This run uses the ASAP7 PDK with modified .lib files. The gates' delay, capacitance and power values were changed, so the results differ from those of the original ASAP7. The other PDK files (.lef, .gds, wire RC) are unchanged.

File: config.mk
export PLATFORM = asap7
export DESIGN_NAME = dcache_control
export DESIGN_NICKNAME = d
export VERILOG_FILES = /design/src/rtl/lc3b_types.sv /design/src/rtl/dcache_perf_counter.sv /design/src/rtl/dcache_control.sv
export SDC_FILE = /design/constraint.sdc
export NUM_CORES = 1
export LEC_CHECK = 0
export BUFFER_PORTS_ARGS = -buffer_cell BUFx2_ASAP7_75t_R
export CORE_AREA = 1 1 5.1 5.3
export CORNER = TC
export DETAILED_ROUTE_END_ITERATION = 8
export DIE_AREA = 0 0 6.1 6.3
export PLACE_DENSITY_LB_ADDON = 0.08
export SYNTH_ARGS = -nofsm -noshare
export SYNTH_HDL_FRONTEND = slang
export SYNTH_SLANG_ARGS = --single-unit
export TC_NLDM_LIB_FILES = /design/modified/asap7sc7p5t_AO_RVT_TT_nldm_211120.lib /design/modified/asap7sc7p5t_INVBUF_RVT_TT_nldm_220122.lib /design/modified/asap7sc7p5t_OA_RVT_TT_nldm_211120.lib /design/modified/asap7sc7p5t_SIMPLE_RVT_TT_nldm_211120.lib /design/modified/asap7sc7p5t_SEQ_RVT_TT_nldm_220123.lib
File: constraint.sdc
# times in ps, capacitances in fF
create_clock -name clk -period 275 [get_ports clk]
set_input_delay 13.75 -clock clk [delete_from_list [all_inputs] [get_ports clk]]
set_output_delay 13.75 -clock clk [all_outputs]
set_load 5 [all_outputs]
File: src/rtl/lc3b_types.sv
// Shared types for the LC-3b data cache controller: controller state
// encoding and performance counter width.
package lc3b_types;

  localparam int unsigned PERF_CNT_W = 16;

  typedef logic [PERF_CNT_W-1:0] perf_cnt_t;

  typedef enum logic [1:0] {
    IDLE      = 2'd0,
    WRITEBACK = 2'd1,
    ALLOCATE  = 2'd2
  } dcache_ctrl_state_t;

endpackage

File: src/rtl/dcache_perf_counter.sv
// Saturating performance counter: counts cycles with inc high and sticks
// at all-ones instead of wrapping.
module dcache_perf_counter
  import lc3b_types::*;
(
  input  logic      clk,
  input  logic      reset_n,
  input  logic      inc,
  output perf_cnt_t count
);

  // Increment on enable, hold once saturated.
  always_ff @(posedge clk or negedge reset_n) begin
    if (!reset_n) begin
      count <= '0;
    end else if (inc && (count != '1)) begin
      // NOTE: sequential state uses non-blocking assignment so every flop
      // samples pre-edge values regardless of block evaluation order.
      count <= count + perf_cnt_t'(1);
    end
  end

endmodule

File: src/rtl/dcache_control.sv
// Data cache controller FSM (IDLE / WRITEBACK / ALLOCATE) for a write-back,
// write-allocate cache. Hits complete combinationally in IDLE; misses write
// back a dirty victim if needed, fill the line, then re-run the request in
// IDLE where it completes as a hit.
// Optional hit/miss performance counters are built when the macro
// DCACHE_PERF_COUNTERS_EN is defined; otherwise both counter ports read 0.
module dcache_control
  import lc3b_types::*;
(
  input  logic      clk,
  input  logic      reset_n,
  // CPU side
  input  logic      mem_read,
  input  logic      mem_write,
  output logic      mem_resp,
  // Datapath / set storage
  input  logic      hit,
  input  logic      line_dirty,
  output logic      set_load,
  output logic      write_type,
  output logic      data_sel,
  // Physical memory
  output logic      pmem_read,
  output logic      pmem_write,
  output logic      pmem_addr_sel,
  input  logic      pmem_resp,
  // Performance counters
  output perf_cnt_t hit_count,
  output perf_cnt_t miss_count
);

  dcache_ctrl_state_t state;

  logic req;
  logic is_write;
  logic miss_start;

  // A simultaneous read and write is handled as a write.
  assign req        = mem_read | mem_write;
  assign is_write   = mem_write;
  assign miss_start = reset_n && (state == IDLE) && req && !hit;

  // State transitions; a reset mid-transfer simply abandons it.
  always_ff @(posedge clk or negedge reset_n) begin
    if (!reset_n) begin
      state <= IDLE;
    end else begin
      unique case (state)
        IDLE: begin
          if (req && !hit) begin
            state <= line_dirty ? WRITEBACK : ALLOCATE;
          end
        end
        WRITEBACK: begin
          if (pmem_resp) begin
            state <= ALLOCATE;
          end
        end
        ALLOCATE: begin
          if (pmem_resp) begin
            state <= IDLE;
          end
        end
        default: state <= IDLE;
      endcase
    end
  end

  // Control outputs decoded from state and inputs. They are forced low
  // while reset is asserted so no strobe can leak during reset.
  always_comb begin
    // NOTE: every output gets a default before the case so no path leaves
    // one unassigned, which would otherwise infer a latch.
    mem_resp      = 1'b0;
    set_load      = 1'b0;
    write_type    = 1'b0;
    data_sel      = 1'b0;
    pmem_read     = 1'b0;
    pmem_write    = 1'b0;
    pmem_addr_sel = 1'b0;
    if (reset_n) begin
      unique case (state)
        IDLE: begin
          if (req && hit) begin
            mem_resp = 1'b1;
            if (is_write) begin
              set_load   = 1'b1;
              write_type = 1'b1;
              data_sel   = 1'b1;
            end
          end
        end
        WRITEBACK: begin
          pmem_write    = 1'b1;
          pmem_addr_sel = 1'b1;
        end
        ALLOCATE: begin
          pmem_read = 1'b1;
          if (pmem_resp) begin
            set_load = 1'b1;
          end
        end
        default: ;
      endcase
    end
  end

`ifdef DCACHE_PERF_COUNTERS_EN
  dcache_perf_counter u_hit_counter (
    .clk     (clk),
    .reset_n (reset_n),
    .inc     (mem_resp),
    .count   (hit_count)
  );

  dcache_perf_counter u_miss_counter (
    .clk     (clk),
    .reset_n (reset_n),
    .inc     (miss_start),
    .count   (miss_count)
  );
`else
  assign hit_count  = '0;
  assign miss_count = '0;
`endif

endmodule
File: asap7_excerpts/config.mk
# From asap7/config.mk (excerpt)
# A value set with ?= is a default, which the design's own settings replace.
export DONT_USE_CELLS          = *x1p*_ASAP7* *xp*_ASAP7*
export DONT_USE_CELLS          += SDF* ICG*
export IO_PLACER_H             ?= M4
export IO_PLACER_V             ?= M5
export PLACE_DENSITY ?= 0.60
export MIN_ROUTING_LAYER       ?= M2
export MIN_CLK_ROUTING_LAYER   ?= M4
export MAX_ROUTING_LAYER       ?= M7
File: asap7_excerpts/tech.lef
# From asap7/lef/asap7_tech_1x_201209.lef (excerpt)
LAYER M1
  TYPE ROUTING ;
  DIRECTION VERTICAL ;
  PITCH 0.036 ;
  WIDTH 0.018 ;
END M1
LAYER M2
  TYPE ROUTING ;
  DIRECTION HORIZONTAL ;
  WIDTH 0.018 ;
  PITCH 0.045 0.036 ;
END M2
LAYER M3
  TYPE ROUTING ;
  DIRECTION VERTICAL ;
  PITCH 0.036 ;
  WIDTH 0.018 ;
END M3
LAYER M4
  TYPE ROUTING ;
  DIRECTION HORIZONTAL ;
  PITCH 0.048 ;
  WIDTH 0.024 ;
END M4
LAYER M5
  TYPE ROUTING ;
  DIRECTION VERTICAL ;
  PITCH 0.048 ;
  WIDTH 0.024 ;
END M5
LAYER M6
  TYPE ROUTING ;
  DIRECTION HORIZONTAL ;
  PITCH 0.064 ;
  WIDTH 0.032 ;
END M6
LAYER M7
  TYPE ROUTING ;
  DIRECTION VERTICAL ;
  PITCH 0.064 ;
  WIDTH 0.032 ;
  TYPE ROUTING ;
  DIRECTION VERTICAL ;
END M7
# From asap7/lef/asap7sc7p5t_28_R_1x_220121a.lef (excerpt)
SITE asap7sc7p5t
  CLASS CORE ;
  SIZE 0.054 BY 0.270 ;
END asap7sc7p5t
File: asap7_excerpts/setRC.tcl
# From asap7/setRC.tcl (excerpt)
# Resistance in kohm and capacitance in fF, per um of wire. Final timing uses extracted values instead.
set_layer_rc -layer M2 -resistance 4.62311E-02 -capacitance 1.84542E-01
set_layer_rc -layer M3 -resistance 3.63251E-02 -capacitance 1.53955E-01
set_layer_rc -layer M4 -resistance 2.03083E-02 -capacitance 1.89434E-01
set_layer_rc -layer M5 -resistance 1.93005E-02 -capacitance 1.71593E-01
set_layer_rc -layer M6 -resistance 1.18619E-02 -capacitance 1.76146E-01
set_layer_rc -layer M7 -resistance 1.25311E-02 -capacitance 1.47030E-01
set_wire_rc -signal -resistance 3.23151E-02 -capacitance 1.73323E-01
set_wire_rc -clock -resistance 5.13971E-02 -capacitance 1.44549E-01
File: asap7_excerpts/modified/cells.lib
/* modified .lib: these are not the original PDK's values */
/* Excerpt of the modified library that the flow read. Cells: for some kinds of gate, the type with
   the most total area after synthesis (run 1). It also covers part of the worst setup path after
   layout (run 1). Some of that path's arcs have their delay table, with only the index points near
   the path's slews and loads. The other tables are samples, cut to their first index points. Units
   and nominal conditions, the same in each file, are given once. Other cells, attributes and tables
   are omitted. */
/* /design/modified/asap7sc7p5t_AO_RVT_TT_nldm_211120.lib (modified) */
library (asap7sc7p5t_AO_RVT_TT_nldm_211120) {
  delay_model : table_lookup;
  capacitive_load_unit (1,ff);
  leakage_power_unit : "1pW";
  time_unit : "1ps";
  voltage_unit : "1V";
  nom_voltage : 0.7;
  lu_table_template (delay_template_7x7_x1) {
    variable_1 : input_net_transition;
    variable_2 : total_output_net_capacitance;
  }
  cell (AO21x2_ASAP7_75t_R) {
    area : 0.10206;
    pin (Y) {
      direction : output;
      function : "(A1 * A2) + (B)";
      timing () {
        related_pin : "A2";
        timing_sense : positive_unate;
        timing_type : combinational;
        cell_rise (delay_template_7x7_x1) {
          index_1 ("10, 20, 40");
          index_2 ("1.44, 2.88");
          values ( \
            "16.6082, 19.3895", \
            "18.9048, 21.7279", \
            "22.9744, 25.7939" \
          );
        }
      }
    }
    pin (A1) {
      direction : input;
      capacitance : 0.489578;
    }
    pin (A2) {
      direction : input;
      capacitance : 0.503184;
    }
    pin (B) {
      direction : input;
      capacitance : 0.503752;
    }
  }
  cell (AOI21x1_ASAP7_75t_R) {
    area : 0.11664;
    leakage_power () {
      value : 95.2193;
    }
    pin (Y) {
      direction : output;
      function : "(!A1 * !B) + (!A2 * !B)";
    }
    pin (A1) {
      direction : input;
      capacitance : 0.979018;
    }
    pin (A2) {
      direction : input;
      capacitance : 0.847694;
    }
    pin (B) {
      direction : input;
      capacitance : 0.998246;
    }
  }
}
/* /design/modified/asap7sc7p5t_INVBUF_RVT_TT_nldm_220122.lib (modified) */
library (asap7sc7p5t_INVBUF_RVT_TT_nldm_211120) {
  lu_table_template (delay_template_7x7_x1) {
    variable_1 : input_net_transition;
    variable_2 : total_output_net_capacitance;
  }
  power_lut_template (power_template_7x7_x1) {
    variable_1 : input_transition_time;
    variable_2 : total_output_net_capacitance;
  }
  cell (BUFx2_ASAP7_75t_R) {
    area : 0.0729;
    leakage_power () {
      value : 64.1202;
    }
    pin (Y) {
      direction : output;
      function : "A";
      timing () {
        related_pin : "A";
        timing_sense : positive_unate;
        timing_type : combinational;
        cell_rise (delay_template_7x7_x1) {
          index_1 ("5, 10, 20");
          index_2 ("2.88, 5.76, 11.52");
          values ( \
            "13.1166, 16.9866, 24.3955", \
            "14.2229, 18.1638, 25.5286", \
            "16.3296, 20.1825, 27.5455" \
          );
        }
      }
      internal_power () {
        related_pin : "A";
        rise_power (power_template_7x7_x1) {
          index_1 ("5, 10, 20");
          index_2 ("1.44, 2.88, 5.76");
          values ( \
            "0.126869, 0.132936, 0.138415", \
            "0.124208, 0.129771, 0.135976", \
            "0.11867, 0.122221, 0.126205" \
          );
        }
      }
    }
    pin (A) {
      direction : input;
      capacitance : 0.667849;
    }
  }
  cell (INVx1_ASAP7_75t_R) {
    area : 0.04374;
    leakage_power () {
      value : 48.0893;
    }
    pin (Y) {
      direction : output;
      function : "!A";
    }
    pin (A) {
      direction : input;
      capacitance : 0.613729;
    }
  }
  cell (INVx2_ASAP7_75t_R) {
    area : 0.05832;
    pin (Y) {
      direction : output;
      function : "!A";
      timing () {
        related_pin : "A";
        timing_sense : negative_unate;
        timing_type : combinational;
        cell_rise (delay_template_7x7_x1) {
          index_1 ("40, 80, 160");
          index_2 ("1.44, 2.88");
          values ( \
            "12.9359, 17.4726", \
            "17.4217, 23.7011", \
            "23.5132, 32.1773" \
          );
        }
      }
    }
    pin (A) {
      direction : input;
      capacitance : 1.18088;
    }
  }
}
/* /design/modified/asap7sc7p5t_OA_RVT_TT_nldm_211120.lib (modified) */
library (asap7sc7p5t_OA_RVT_TT_nldm_211120) {
  lu_table_template (delay_template_7x7_x1) {
    variable_1 : input_net_transition;
    variable_2 : total_output_net_capacitance;
  }
  cell (OA21x2_ASAP7_75t_R) {
    area : 0.10206;
    leakage_power () {
      value : 160.04;
    }
    pin (Y) {
      direction : output;
      function : "(A1 * B) + (A2 * B)";
      timing () {
        related_pin : "A1";
        timing_sense : positive_unate;
        timing_type : combinational;
        cell_rise (delay_template_7x7_x1) {
          index_1 ("5, 10");
          index_2 ("1.44, 2.88");
          values ( \
            "19.3521, 22.7357", \
            "20.7475, 24.1287" \
          );
        }
      }
    }
    pin (A1) {
      direction : input;
      capacitance : 0.521403;
    }
    pin (A2) {
      direction : input;
      capacitance : 0.549798;
    }
    pin (B) {
      direction : input;
      capacitance : 0.538295;
    }
  }
}
/* /design/modified/asap7sc7p5t_SIMPLE_RVT_TT_nldm_211120.lib (modified) */
library (asap7sc7p5t_SIMPLE_RVT_TT_nldm_211120) {
  lu_table_template (delay_template_7x7_x1) {
    variable_1 : input_net_transition;
    variable_2 : total_output_net_capacitance;
  }
  power_lut_template (power_template_7x7_x1) {
    variable_1 : input_transition_time;
    variable_2 : total_output_net_capacitance;
  }
  cell (AND3x2_ASAP7_75t_R) {
    area : 0.10206;
    pin (Y) {
      direction : output;
      function : "(A * B * C)";
      timing () {
        related_pin : "A";
        timing_sense : positive_unate;
        timing_type : combinational;
        cell_rise (delay_template_7x7_x1) {
          index_1 ("10, 20");
          index_2 ("1.44, 2.88, 5.76");
          values ( \
            "22.0136, 25.3988, 30.8966", \
            "24.2353, 27.5189, 32.9889" \
          );
        }
      }
    }
    pin (A) {
      direction : input;
      capacitance : 0.643599;
    }
    pin (B) {
      direction : input;
      capacitance : 0.600377;
    }
    pin (C) {
      direction : input;
      capacitance : 0.636684;
    }
  }
  cell (AND5x2_ASAP7_75t_R) {
    area : 0.2916;
    leakage_power () {
      value : 116.454;
    }
    pin (Y) {
      direction : output;
      function : "(A * B * C * D * E)";
      internal_power () {
        related_pin : "E";
        rise_power (power_template_7x7_x1) {
          index_1 ("5, 10");
          index_2 ("5.76, 11.52");
          values ( \
            "0.108836, 0.113454", \
            "0.107735, 0.112297" \
          );
        }
      }
    }
    pin (A) {
      direction : input;
      capacitance : 1.08718;
    }
    pin (B) {
      direction : input;
      capacitance : 1.03438;
    }
    pin (C) {
      direction : input;
      capacitance : 1.06582;
    }
    pin (D) {
      direction : input;
      capacitance : 1.0329;
    }
    pin (E) {
      direction : input;
      capacitance : 1.01908;
    }
  }
  cell (NAND2x1_ASAP7_75t_R) {
    area : 0.08748;
    leakage_power () {
      value : 56.566;
    }
    pin (Y) {
      direction : output;
      function : "(!A) + (!B)";
      timing () {
        related_pin : "A";
        timing_sense : negative_unate;
        timing_type : combinational;
        cell_rise (delay_template_7x7_x1) {
          index_1 ("5, 10");
          index_2 ("0.72, 1.44, 2.88");
          values ( \
            "8.40545, 10.8065, 15.4895", \
            "9.79493, 12.2747, 16.9421" \
          );
        }
      }
    }
    pin (A) {
      direction : input;
      capacitance : 0.92087;
    }
    pin (B) {
      direction : input;
      capacitance : 0.921008;
    }
  }
  cell (NOR2x1_ASAP7_75t_R) {
    area : 0.08748;
    leakage_power () {
      value : 42.6727;
    }
    pin (Y) {
      direction : output;
      function : "(!A * !B)";
      timing () {
        related_pin : "A";
        timing_sense : negative_unate;
        timing_type : combinational;
        cell_rise (delay_template_7x7_x1) {
          index_1 ("5, 10, 20");
          index_2 ("0.72, 1.44, 2.88");
          values ( \
            "8.73638, 11.3774, 16.5801", \
            "10.1517, 12.8136, 18.0434", \
            "12.3989, 15.3609, 20.6188" \
          );
        }
      }
    }
    pin (A) {
      direction : input;
      capacitance : 1.09148;
    }
    pin (B) {
      direction : input;
      capacitance : 1.10873;
    }
  }
  cell (OR2x2_ASAP7_75t_R) {
    area : 0.08748;
    leakage_power () {
      value : 70.5874;
    }
    pin (Y) {
      direction : output;
      function : "(A) + (B)";
      timing () {
        related_pin : "A";
        timing_sense : positive_unate;
        timing_type : combinational;
        cell_rise (delay_template_7x7_x1) {
          index_1 ("5, 10");
          index_2 ("1.44, 2.88");
          values ( \
            "14.7652, 17.4575", \
            "16.173, 18.8781" \
          );
        }
      }
    }
    pin (A) {
      direction : input;
      capacitance : 0.557389;
    }
    pin (B) {
      direction : input;
      capacitance : 0.57284;
    }
  }
  cell (TIEHIx1_ASAP7_75t_R) {
    area : 0.04374;
    leakage_power () {
      value : 0.455953;
    }
    pin (H) {
      direction : output;
      function : "1";
    }
  }
}
/* /design/modified/asap7sc7p5t_SEQ_RVT_TT_nldm_220123.lib (modified) */
library (asap7sc7p5t_SEQ_RVT_TT_nldm_220123) {
  lu_table_template (delay_template_7x7) {
    variable_1 : input_net_transition;
    variable_2 : total_output_net_capacitance;
  }
  power_lut_template (passive_power_template_7x1) {
    variable_1 : input_transition_time;
  }
  cell (DFFASRHQNx1_ASAP7_75t_R) {
    area : 0.37908;
    leakage_power () {
      value : 242.386;
    }
    pin (QN) {
      direction : output;
      function : "IQN";
      timing () {
        related_pin : "CLK";
        timing_sense : non_unate;
        timing_type : rising_edge;
        cell_fall (delay_template_7x7) {
          index_1 ("5, 10, 20");
          index_2 ("5.76, 11.52");
          values ( \
            "82.2582, 104.305", \
            "84.022, 106.074", \
            "87.4525, 109.506" \
          );
        }
      }
    }
    pin (CLK) {
      direction : input;
      capacitance : 0.541592;
      internal_power () {
        when : "(!D * !RESETN * !SETN * !QN)";
        rise_power (passive_power_template_7x1) {
          index_1 ("5, 10, 20");
          values ( \
            "0.232302, 0.229774, 0.225528" \
          );
        }
      }
    }
    pin (D) {
      direction : input;
      capacitance : 0.657164;
    }
    pin (RESETN) {
      direction : input;
      capacitance : 0.865554;
    }
    pin (SETN) {
      direction : input;
      capacitance : 1.26296;
    }
    ff (IQN,IQNN) {
      clear : "!SETN";
      clocked_on : "CLK";
      next_state : "!D";
      preset : "!RESETN";
    }
  }
}
Results with the modified .lib:
; ---- Use of the excerpt's cells after synthesis (run 1)
[synth_cells_by_type]
columns = cell, n, area_um2
row1 = BUFx2, 34, 2.479
row2 = DFFASRHQNx1, 2, 0.758
row3 = AND5x2, 1, 0.292
row4 = OA21x2, 2, 0.204
row5 = INVx1, 3, 0.131
row6 = AOI21x1, 1, 0.117
row7 = AND3x2, 1, 0.102
row8 = AO21x2, 1, 0.102
row9 = NAND2x1, 1, 0.087
row10 = NOR2x1, 1, 0.087
row11 = OR2x2, 1, 0.087
row12 = INVx2, 1, 0.058
row13 = TIEHIx1, 1, 0.044
row14 = types not in the excerpt (4), 5, 0.437
row15 = total, 55, 4.986

; ---- Cell delays on the worst setup path of the routed design (run 1)
; With extracted wires. A load is pins plus wire; the timer also models wire resistance, so a delay can differ from the table's value at that load.
[layout_launch]
kind = reg-to-output
launch_clk_at_ps = 20.8
[layout_arcs]
columns = cell, pins, edge_in_out, input_wire_delay_ps, in_slew_ps, load_fF, cell_delay_ps
row1 = DFFASRHQNx1, CLK to QN, rise to fall, 0.0, 4.8, 5.83, 82.1
row2 = INVx2, A to Y, fall to rise, 0.7, 59.7, 1.68, 16.0
row3 = AND3x2, A to Y, rise to rise, 0.0, 18.4, 1.25, 23.4
row4 = AO21x2, A2 to Y, rise to rise, 0.1, 11.4, 0.73, 15.5
row5 = BUFx2, A to Y, rise to rise, 0.1, 6.7, 5.19, 16.4
[layout_path_end]
arrival_time_ps = 175.6
t_required_ps = 261.2
setup_slack_ps = 85.7

Results with the modified .lib:
==> summary.txt, run 1 <==
STA
  • Final Max Slew Viols: 0
  • Final Hold Viols: 0
  • Max-slew headroom: 0.780
  • Setup Total Neg Slack: 0 ps
  • Final setup viols: 0
  • RSZ-0062 raised after global routing: no
  • Min cycle time layout: 189 ps
  • Worst-margin pin slew: 70.3 ps
  • Peak Freq: 5.28 GHz
  • Fin crit share: 0.689
  • Clock skew: 0.605 ps

Placed design
  • GP Congestion: 0.470
  • Placed cells: 96
  • Final HPWL DP: 94.7 um
  • I/O Buffers: 13

Global routing
  • GRT overflow: 0
  • Total GRT Usage: 0.0342
  • First-pass GRT wire length: 161 um
  • Largest net degree at the start of global routing: 8
  • Vias in the first global route: 431

Setup path
  • Cells on worst reg2reg path: 3
  • Worst-path fanout max: 6
  • CP Class: flip-flop to primary output
  • Setup crit end kind: primary output
  • CP Launch Type: flip-flop
  • CP arrival: 176 ps
  • Worst EP required: 261 ps

Clock network
  • Clk root buf: BUFx2
  • Reg clk slew, reported paths: 5 ps
  • CTS buffer count: 3
  • CTS tree: done
  • Worst skew pair latency: 21 ps
  • Clock sink count: 2
  • Htree depth: 1
  • CTS max path bufs: 2

Pwr
  • Clock share of power: 0.185
  • P_sw: 44.0 uW
  • Switching Share: 0.605
  • Gate power share: 0.569
  • Power per cell area: 12000 nW/um2
  • Reg power frac: 0.245
  • Int Power: 28.8 uW
  • Leakage power: 0.00203 uW
  • Worst vdd ir: 1.97 mV

Detailed routing
  • Drt initial violations: 1
  • Via count: 369
  • Avg WL per Cell: 1.05 um
  • Routed Antenna Nets: 0
  • DRC viols: 0
  • Via/cell ratio: 3.65
  • Post-Route WL: 106 um
  • Detailed Routing Iterations Pass 1: 2

Yosys
  • Synth cell types: 17
  • Post-Syn Area per Cell: 0.0907 um2
  • Share of the synthesized area in the top cell type: 0.497
  • Total number of yosys warnings: 1
  • Sequential area share after synthesis: 0.152
  • Cells after Synth: 55
  • Largest area contributor in the netlist: BUFx2
  • Top cells by area, synth: BUFx2, DFFASRHQNx1, AND5x2
  • #FFs+latches synth: 2
  • Cell Area, Synth: 4.99 um2

Finish
  • N_diodes: 0
  • Max reg flops: 2
  • Fin util: 0.372
  • Fraction of final layout cells sized beyond drive strength 1: 0.352
  • Synth-to-Final Area Change: 22.2%
  • Final Non-Filler Cells: 101
  • Top Registers: state: 2 flops
  • Most common cell after layout, fill and taps aside: TIELOx1
  • Most frequent cells in the layout: TIELOx1, BUFx2, INVx1
  • Final nets: 80
  • Reg with most FFs: state

Run
  • Max cap viols: 0

Floorplan
  • Row count: 15
  • Die Span Y: 6.30 um
  • Core area: 16.4 um2
  • Horiz. Die Dim: 6.10 um
  • I/O pin total: 46
  • Initial Utilization: 0.304
  • Die outline area: 38.4 um2

Hold path
  • HP Class: input pin to async pin

Run status
  • Status: finished clean
## power by group through the flow
stage | registers, uW | clock network [uW] | logic, uW
after global placement | 18.0 | 0 | 41.0
after detailed placement | 18.0 | 0 | 41.1
after CTS | 17.9 | 13.8 | 41.5
after floorplan | 16.8 | 0 | 41.2
final | 17.9 | 13.5 | 41.5
after global routing | 18.4 | 14.6 | 43.3
## synth_stat cells
library cell and number:
AND5x1 1, TIEHIx1 1, AND4x1 1, AND3x2 1, DFFASRHQNx1 2, OA21x2 2, NAND2x1 1, TIELOx1 1
INVx1 3, BUFx2 34, AOI21x1 1, AO21x2 1, INVx2 1, AND5x2 1, OR2x2 1, AND3x1 2
NOR2x1 1
## layout make-up
| cell class | count | area (um2) |
|---|---|---|
| repair buffers | 15 | 1.09 |
| clock buffers | 3 | 0.219 |
| well taps | 30 | 0.875 |
| fillers | 109 | 10.3 |
| tie cells | 34 | 1.49 |
| inverters | 4 | 0.190 |
| flip-flops and latches | 2 | 0.758 |
| multi-input cells | 13 | 1.47 |
## through the flow
stage | setup slack (ps) | hold slack, ps | cell area (um2) | total power (uW)
6_report | 85.7 | 3.16 | 6.09 | 72.9
5_1_grt | 80.9 | 3.07 | 6.09 | 76.3
4_1_cts | 85.2 | 3.29 | 6.09 | 73.2
3_5_place_dp | 108 | 3.59 | 5.73 | 59.1
3_3_place_gp | 109 | 3.67 | 5.73 | 58.9
2_1_floorplan | 108 | -7.84 | 6.39 | 58.0
## layer usage
metal  global-route usage  routed length [um]  vias to the layer above
M1                      -                   -                      138
M2                 0.0399                  20                      159
M3                 0.0513                  38                       50
M4                 0.0505                  31                       22
M5                 0.0348                  14                        0
M6                      0                   0                        0
M7                      0                   0                        -
## cell families after synthesis
family	Yosys count	share of synthesized area
simple gates	9	0.211
compound gates	4	0.0848
other cells	2	0.0175
buf+inv	38	0.535
flops	2	0.152
## timing repair
action                                 in CTS  in global routing
endpoints found under the hold margin       2                  0
hold buffers                                2                  0
resized for setup                           0                  0
setup buffers                               0                  0
## worst max-delay path, stage by stage (launching register included)
cell,delay [ps]
DFFASRHQNx1,82
INVx2,16
AND3x2,23
AO21x2,16
BUFx2,16
## worst paths after layout
| path | from | slack (ps) | endpoint |
|---|---|---|---|
| max in group asynchronous | reset_n | 258 | state[1] |
| min in group clk | pmem_resp | 12 | state[1] |
| worst min register to register | state[1] | 89 | state[0] |
| worst min-delay path | reset_n | 3 | state[0] |
| worst max register to register | state[0] | 114 | state[1] |
| worst max-delay path | state[1] | 86 | set_load |
Power figures use the tool's default switching activity.
==> inputs of run 2 (changes only) <==
Settings changed: ABC_AREA from default to 1, CORE_AREA 1 1 5.1 5.3 to 1 1 5.4 5.6, DIE_AREA 0 0 6.1 6.3 to 0 0 6.4 6.6.
Clock period 275 ps to 188 ps, I/O delays scaled along.
Results with the modified .lib:
==> run 2 against run 1 <==
Effect of this change: flip-flop and latch count stayed put; area after synthesis rose by 42%; non-clock buffer count rose by 2.
==> summary.txt, run 2 <==
Finish
  • Fin area: 8.27 um2 (+36%)
  • Synth-to-Final Area Change: 16.9%
  • Fraction of final layout cells sized beyond drive strength 1: 0.360 (+0.00744)
  • Reg area: 0.758 um2 (unchanged)
  • Top Registers: state: 2 flops
  • Area of the multi-input gates: 3.27 um2 (+120%)
  • Fill count: 122 (+12%)
  • Most frequent cells in the layout: TIELOx1, BUFx2, NAND2x1
  • Most common cell after layout, fill and taps aside: TIELOx1
  • Reg with most FFs: state
  • Final nets: 98 (+23%)
  • Max reg flops: 2 (unchanged)
  • N_diodes: 0 (unchanged)

Global routing
  • First-pass GRT wire length: 205 um (+27%)
  • Total GRT Usage: 0.0374 (+0.00316)
  • GRT overflow: 0 (unchanged)
  • Largest net degree at the start of global routing: 10 (+2)
  • Vias in the first global route: 509 (+18%)

Setup path
  • Critical path's top delay family: flip-flops
  • Worst-path fanout max: 8 (+2)
  • R2R setup slack: 35 ps (-79 ps)
  • Setup crit end kind: primary output
  • Crit. path cell count: 4 (unchanged)
  • Buf/Inv on CP: 2 (unchanged)
  • CP arrival: 164 ps (-12 ps)
  • Worst EP required: 179 ps (-83 ps)
  • Reg2reg end: state[0]
  • Most frequent CP cell: AND3x2
  • CP Launch Type: flip-flop
  • CP Class: flip-flop to primary output
  • Crit path max-delay cell type: DFFASRHQNx1
  • Reg2reg start: state[1]
  • Cells on worst reg2reg path: 6 (+3)
  • Max incr delay on CP: 54 ps (-28 ps)
  • CP cell instances: BUFx3 -> AND3x2 -> AND3x2 -> BUFx2

Clock network
  • Worst skew pair latency: 21 ps (about the same)
  • CTS tree: done
  • CTS-repair resized insts: 0 (unchanged)
  • CTS max path bufs: 2 (unchanged)
  • Reg clk slew, reported paths: 5 ps (about the same)
  • Clock sink count: 2 (unchanged)
  • Clk root buf: BUFx2
  • CTS buffer count: 3 (unchanged)
  • Htree depth: 1 (unchanged)
  • Hold Buf Count CTS: 2 (unchanged)
  • Setup Fix Bufs, Post-CTS: 0 (unchanged)

Yosys
  • Post-Syn Area per Cell: 0.0982 um2 (+8.3%)
  • Largest area contributor in the netlist: BUFx2
  • Commonest cells in the netlist: BUFx2, NAND2x1
  • Synth cell types: 19 (+2)
  • #FFs+latches synth: 2 (unchanged)
  • Share of the synthesized area in the top cell type: 0.351 (-0.147)
  • Sequential area share after synthesis: 0.107 (-0.0448)
  • Main synth FF type: DFFASRHQNx1
  • Total number of yosys warnings: 1 (unchanged)
  • Top-count cell post-synth: BUFx2
  • Cell Area, Synth: 7.07 um2 (+42%)
  • Top cells by area, synth: BUFx2, DFFASRHQNx1, NAND2x2
  • Cells after Synth: 72 (+31%)
  • Post-synth ARST share: 1.00 (unchanged)

Pwr
  • Leakage power: 0.00326 uW (+60%)
  • Power per cell area: 22100 nW/um2 (+85%)
  • Overall Power: 182 uW (+150%)
  • Worst vdd ir: 5.61 mV (+180%)

STA
  • Peak Freq: 5.77 GHz
  • Worst-margin pin slew: 28.4 ps (-41.9 ps)
  • Final Max Slew Viols: 0 (unchanged)
  • RSZ-0062 raised after global routing: no
  • Min cycle time layout: 173 ps
  • Final Hold Viols: 0 (unchanged)
  • WHS: 0.914 ps (-2.25 ps)
  • Fin crit share: 0.922
  • Max-slew headroom: 0.911 (+0.131)
  • Clock skew: 0.802 ps (+0.196 ps)
  • Final setup viols: 0 (unchanged)
  • Setup Total Neg Slack: 0 ps (unchanged)

Detailed routing
  • Via/cell ratio: 3.88 (+6.3%)
  • Avg WL per Cell: 1.06 um (+0.80%)
  • Detailed Routing Iterations Pass 1: 2 (unchanged)
  • Post-Route WL: 128 um (+21%)
  • Drt initial violations: 13 (+12)
  • Routed Antenna Nets: 0 (unchanged)
  • Via count: 470 (+27%)
  • DRC viols: 0 (unchanged)

Floorplan
  • Core area: 18.9 um2 (+15%)
  • Die Span Y: 6.60 um (+4.8%)
  • Horiz. Die Dim: 6.40 um (+4.9%)
  • Row count: 16 (+1)
  • I/O pin total: 46 (unchanged)
  • Initial Utilization: 0.374 (+0.0702)
  • Die outline area: 42.2 um2 (+9.9%)

Placed design
  • GP Congestion: 0.463 (-1.6%)
  • Final HPWL DP: 114 um (+21%)
  • Post-DP Area: 7.90 um2 (+38%)
  • I/O Buffers: 13 (unchanged)

Run status
  • Status: finished clean

Hold path
  • HP Class: input pin to async pin

Run
  • Max cap viols: 0 (unchanged)
-- run 2: worst max path at each step --
stage	start	end
final	state[1]	write_type
after global routing	state[1]	set_load
after CTS	state[1]	write_type
after detailed placement	state[0]	write_type
after global placement	state[0]	data_sel
after floorplan	state[1]	write_type
-- run 2: final cells by class --
type	instances	area share
Multi-Input combinational cell	27	0.395
Tap cell	32	0.113
Clock buffer	3	0.0265
Sequential cell	2	0.0917
Inverter	6	0.0406
Tie cell	34	0.180
Timing Repair Buffer	17	0.153
-- run 2: tightest hold or removal path: cells and delay by family --
family                 cells  cell delay [ps]
buffers and inverters      3               36
-- run 2: cells by family after synthesis --
kind of cell | synth area share
compound gates | 0.115
flops | 0.107
other cells | 0.0124
buf+inv | 0.419
simple gates | 0.322
xor+xnor | 0.0247
-- run 2: where the power goes --
group | internal (uW) | switching [uW]
combinational | 36.6 | 107
clock | 11.7 | 7.84
sequential | 17.1 | 1.91
-- run 2: routing by layer --
metal	track usage	routed length, um
M5	0.0314	16
M6	0	0
M3	0.0617	50
M7	0	0
M4	0.0216	17
M2	0.0725	44
-- run 2: through the flow --
stage / util / setup slack, ps / std cells
2_1_floorplan: - / 1.75 / 104
3_3_place_gp: 0.418 / 37.9 / 116
3_5_place_dp: 0.418 / 36.1 / 116
4_1_cts: 0.438 / 13.5 / 121
5_1_grt: 0.438 / 9.09 / 121
6_report: 0.438 / 14.7 / 121
==> inputs of run 3 (changes only) <==
Settings changed: RECOVER_POWER from default to 100.
Results with the modified .lib:
==> run 3 against run 2 <==
Effect of this change: first-iteration DRC count stayed put; die area unchanged; sequential power is essentially flat; register-to-register slack got worse by 7 ps; highest routed layer unchanged; clock skew stayed put; critical endpoint unchanged; critical path depth unchanged; maximum frequency fell by 0.64%; routed wire length did not move; cell count unchanged; clock-buffer cell count stayed put.
==> summary.txt, run 3 (synthesized netlist as in run 2, its figures left out) <==
Run status
  • Status: finished clean

Floorplan
  • Row count: 16 (unchanged)
  • Initial Utilization: 0.374 (unchanged)
  • I/O pin total: 46 (unchanged)
  • Die Span Y: 6.60 um (unchanged)
  • Core area: 18.9 um2 (unchanged)
  • Die outline area: 42.2 um2 (unchanged)
  • Horiz. Die Dim: 6.40 um (unchanged)

Setup path
  • Worst-path fanout max: 8 (unchanged)
  • R2R setup slack: 28 ps (-7 ps)
  • Worst EP required: 179 ps (about the same)
  • Cells on worst reg2reg path: 6 (unchanged)
  • CP arrival: 165 ps (about the same)
  • CP Class: flip-flop to primary output
  • Reg2reg end: state[0]
  • CP Launch Type: flip-flop
  • Reg2reg start: state[0]
  • Setup crit end kind: primary output

Placed design
  • Placed cells: 116 (unchanged)
  • Post-DP Area: 7.90 um2 (unchanged)
  • Final HPWL DP: 114 um (unchanged)
  • I/O Buffers: 13 (unchanged)
  • Worst Setup Slack post-DPL: 36.1 ps (unchanged)
  • GP Congestion: 0.463 (unchanged)

Clock network
  • Clk root buf: BUFx2
  • CTS buffer count: 3 (unchanged)
  • Clock sink count: 2 (unchanged)
  • Setup Fix Bufs, Post-CTS: 0 (unchanged)
  • Worst skew pair latency: 21 ps (about the same)
  • CTS tree: done
  • CTS max path bufs: 2 (unchanged)
  • Htree depth: 1 (unchanged)
  • Reg clk slew, reported paths: 5 ps (about the same)

Pwr
  • Clock share of power: 0.108 (about the same)
  • Worst vdd ir: 5.39 mV (-3.9%)
  • Int Power: 64.8 uW (-1.0%)
  • Switching Share: 0.642 (about the same)
  • Reg power frac: 0.105 (about the same)
  • Power per cell area: 22000 nW/um2 (-0.39%)
  • Gate power share: 0.787 (about the same)
  • Leakage power: 0.00318 uW (-2.5%)
  • P_sw: 116 uW (-0.87%)

Global routing
  • Largest net degree at the start of global routing: 10 (unchanged)
  • First-pass GRT wire length: 205 um (unchanged)
  • GRT overflow: 0 (unchanged)
  • Vias in the first global route: 509 (unchanged)
  • Total GRT Usage: 0.0374 (unchanged)

STA
  • RSZ-0062 raised after global routing: no
  • WHS: 0.983 ps (+0.0684 ps)
  • Setup Total Neg Slack: 0 ps (unchanged)
  • Min cycle time layout: 174 ps (+1.11 ps)
  • Final setup viols: 0 (unchanged)
  • Worst-margin pin slew: 28.4 ps (+0.0319 ps)
  • Final Hold Viols: 0 (unchanged)
  • Fin crit share: 0.928 (+0.00592)
  • Peak Freq: 5.73 GHz (-0.64%)
  • Clock skew: 0.802 ps (unchanged)
  • Fin worst setup slack: 13.6 ps (-1.11 ps)
  • Max-slew headroom: 0.911 (about the same)
  • Final Max Slew Viols: 0 (unchanged)

Finish
  • Reg with most FFs: state
  • N_diodes: 0 (unchanged)
  • Final nets: 98 (unchanged)
  • Most frequent cells in the layout: TIELOx1, BUFx2, INVx1, NAND2x1
  • Top Registers: state: 2 flops
  • Most common cell after layout, fill and taps aside: TIELOx1
  • Synth-to-Final Area Change: 16.3%
  • Fraction of final layout cells sized beyond drive strength 1: 0.337 (-0.0225)
  • Final Non-Filler Cells: 121 (unchanged)
  • Fill count: 122 (unchanged)
  • Reg area: 0.758 um2 (unchanged)
  • Fin area: 8.22 um2 (-0.53%)
  • Area of the multi-input gates: 3.25 um2 (-0.45%)
  • Max reg flops: 2 (unchanged)

Detailed routing
  • Detailed Routing Iterations Pass 1: 2 (unchanged)
  • M4 WL post-DR: 17 um (unchanged)
  • Routed wl M3: 50 um (unchanged)
  • Avg WL per Cell: 1.06 um (unchanged)
  • Routed Antenna Nets: 0 (unchanged)
  • Drt initial violations: 13 (unchanged)
  • M2 WL: 44 um (unchanged)
  • Via/cell ratio: 3.88 (-0.21%)
  • Post-Route WL: 128 um (unchanged)
  • DRC viols: 0 (unchanged)
  • Via count: 469 (-0.21%)

Hold path
  • HP Class: input pin to async pin

Run
  • Max cap viols: 0 (unchanged)
run 3: cell types whose count changed in the layout (fill, tap and decap cells not counted):
cell    previous run  this run
AND3x1             1         2
AND3x2             4         3
INVx3              1         0
INVx1              4         5
run 3: power by group through the flow:
stage / logic (uW) / clock network (uW) / registers, uW
finish: 142 / 19.6 / 19.0
global route: 149 / 21.1 / 19.3
CTS: 144 / 19.9 / 19.1
detailed placement: 144 / 0 / 19.1
global placement: 144 / 0 / 18.9
floorplan: 127 / 0 / 28.8
run 3: worst max path at each step:
stage	slack (ps)	depth (start not counted)	end	startpoint
floorplan	2	3	write_type	state[1]
global placement	38	4	data_sel	state[0]
detailed placement	36	4	write_type	state[0]
CTS	14	4	write_type	state[1]
global route	8	4	data_sel	state[1]
finish	14	4	write_type	state[1]
run 3: per-layer routing:
| layer | GRT usage | vias up | part of all wire |
|---|---|---|---|
| M4 | 0.0216 | 23 | 0.13 |
| M3 | 0.0617 | 52 | 0.39 |
| M7 | 0 | - | 0 |
| M2 | 0.0725 | 207 | 0.34 |
| M6 | 0 | 0 | 0 |
| M1 | - | 187 | - |
| M5 | 0.0314 | 0 | 0.13 |
run 3: critical path, stage by stage, from the launching register on:
cell,delay [ps]
DFFASRHQNx1,54
BUFx3,20
AND3x1,27
AND3x2,25
BUFx2,17
run 3: timing repair:
item	in CTS	in global routing
resized for setup	0	0
setup endpoints to repair	0	0
hold buffers	2	0
hold endpoints to repair	2	0
run 3: metrics by stage:
step | power (uW) | utilization
after floorplan | 155 | -
after global placement | 163 | 0.418
after detailed placement | 163 | 0.418
after CTS | 184 | 0.438
after global routing | 190 | 0.435
final | 181 | 0.435
run 3: final cells by class:
type,count,share of cell area
Timing Repair Buffer,17,0.154
Sequential cell,2,0.0922
Clock buffer,3,0.0266
Tap cell,32,0.113
Inverter,6,0.0372
Tie cell,34,0.181
Multi-Input combinational cell,27,0.395
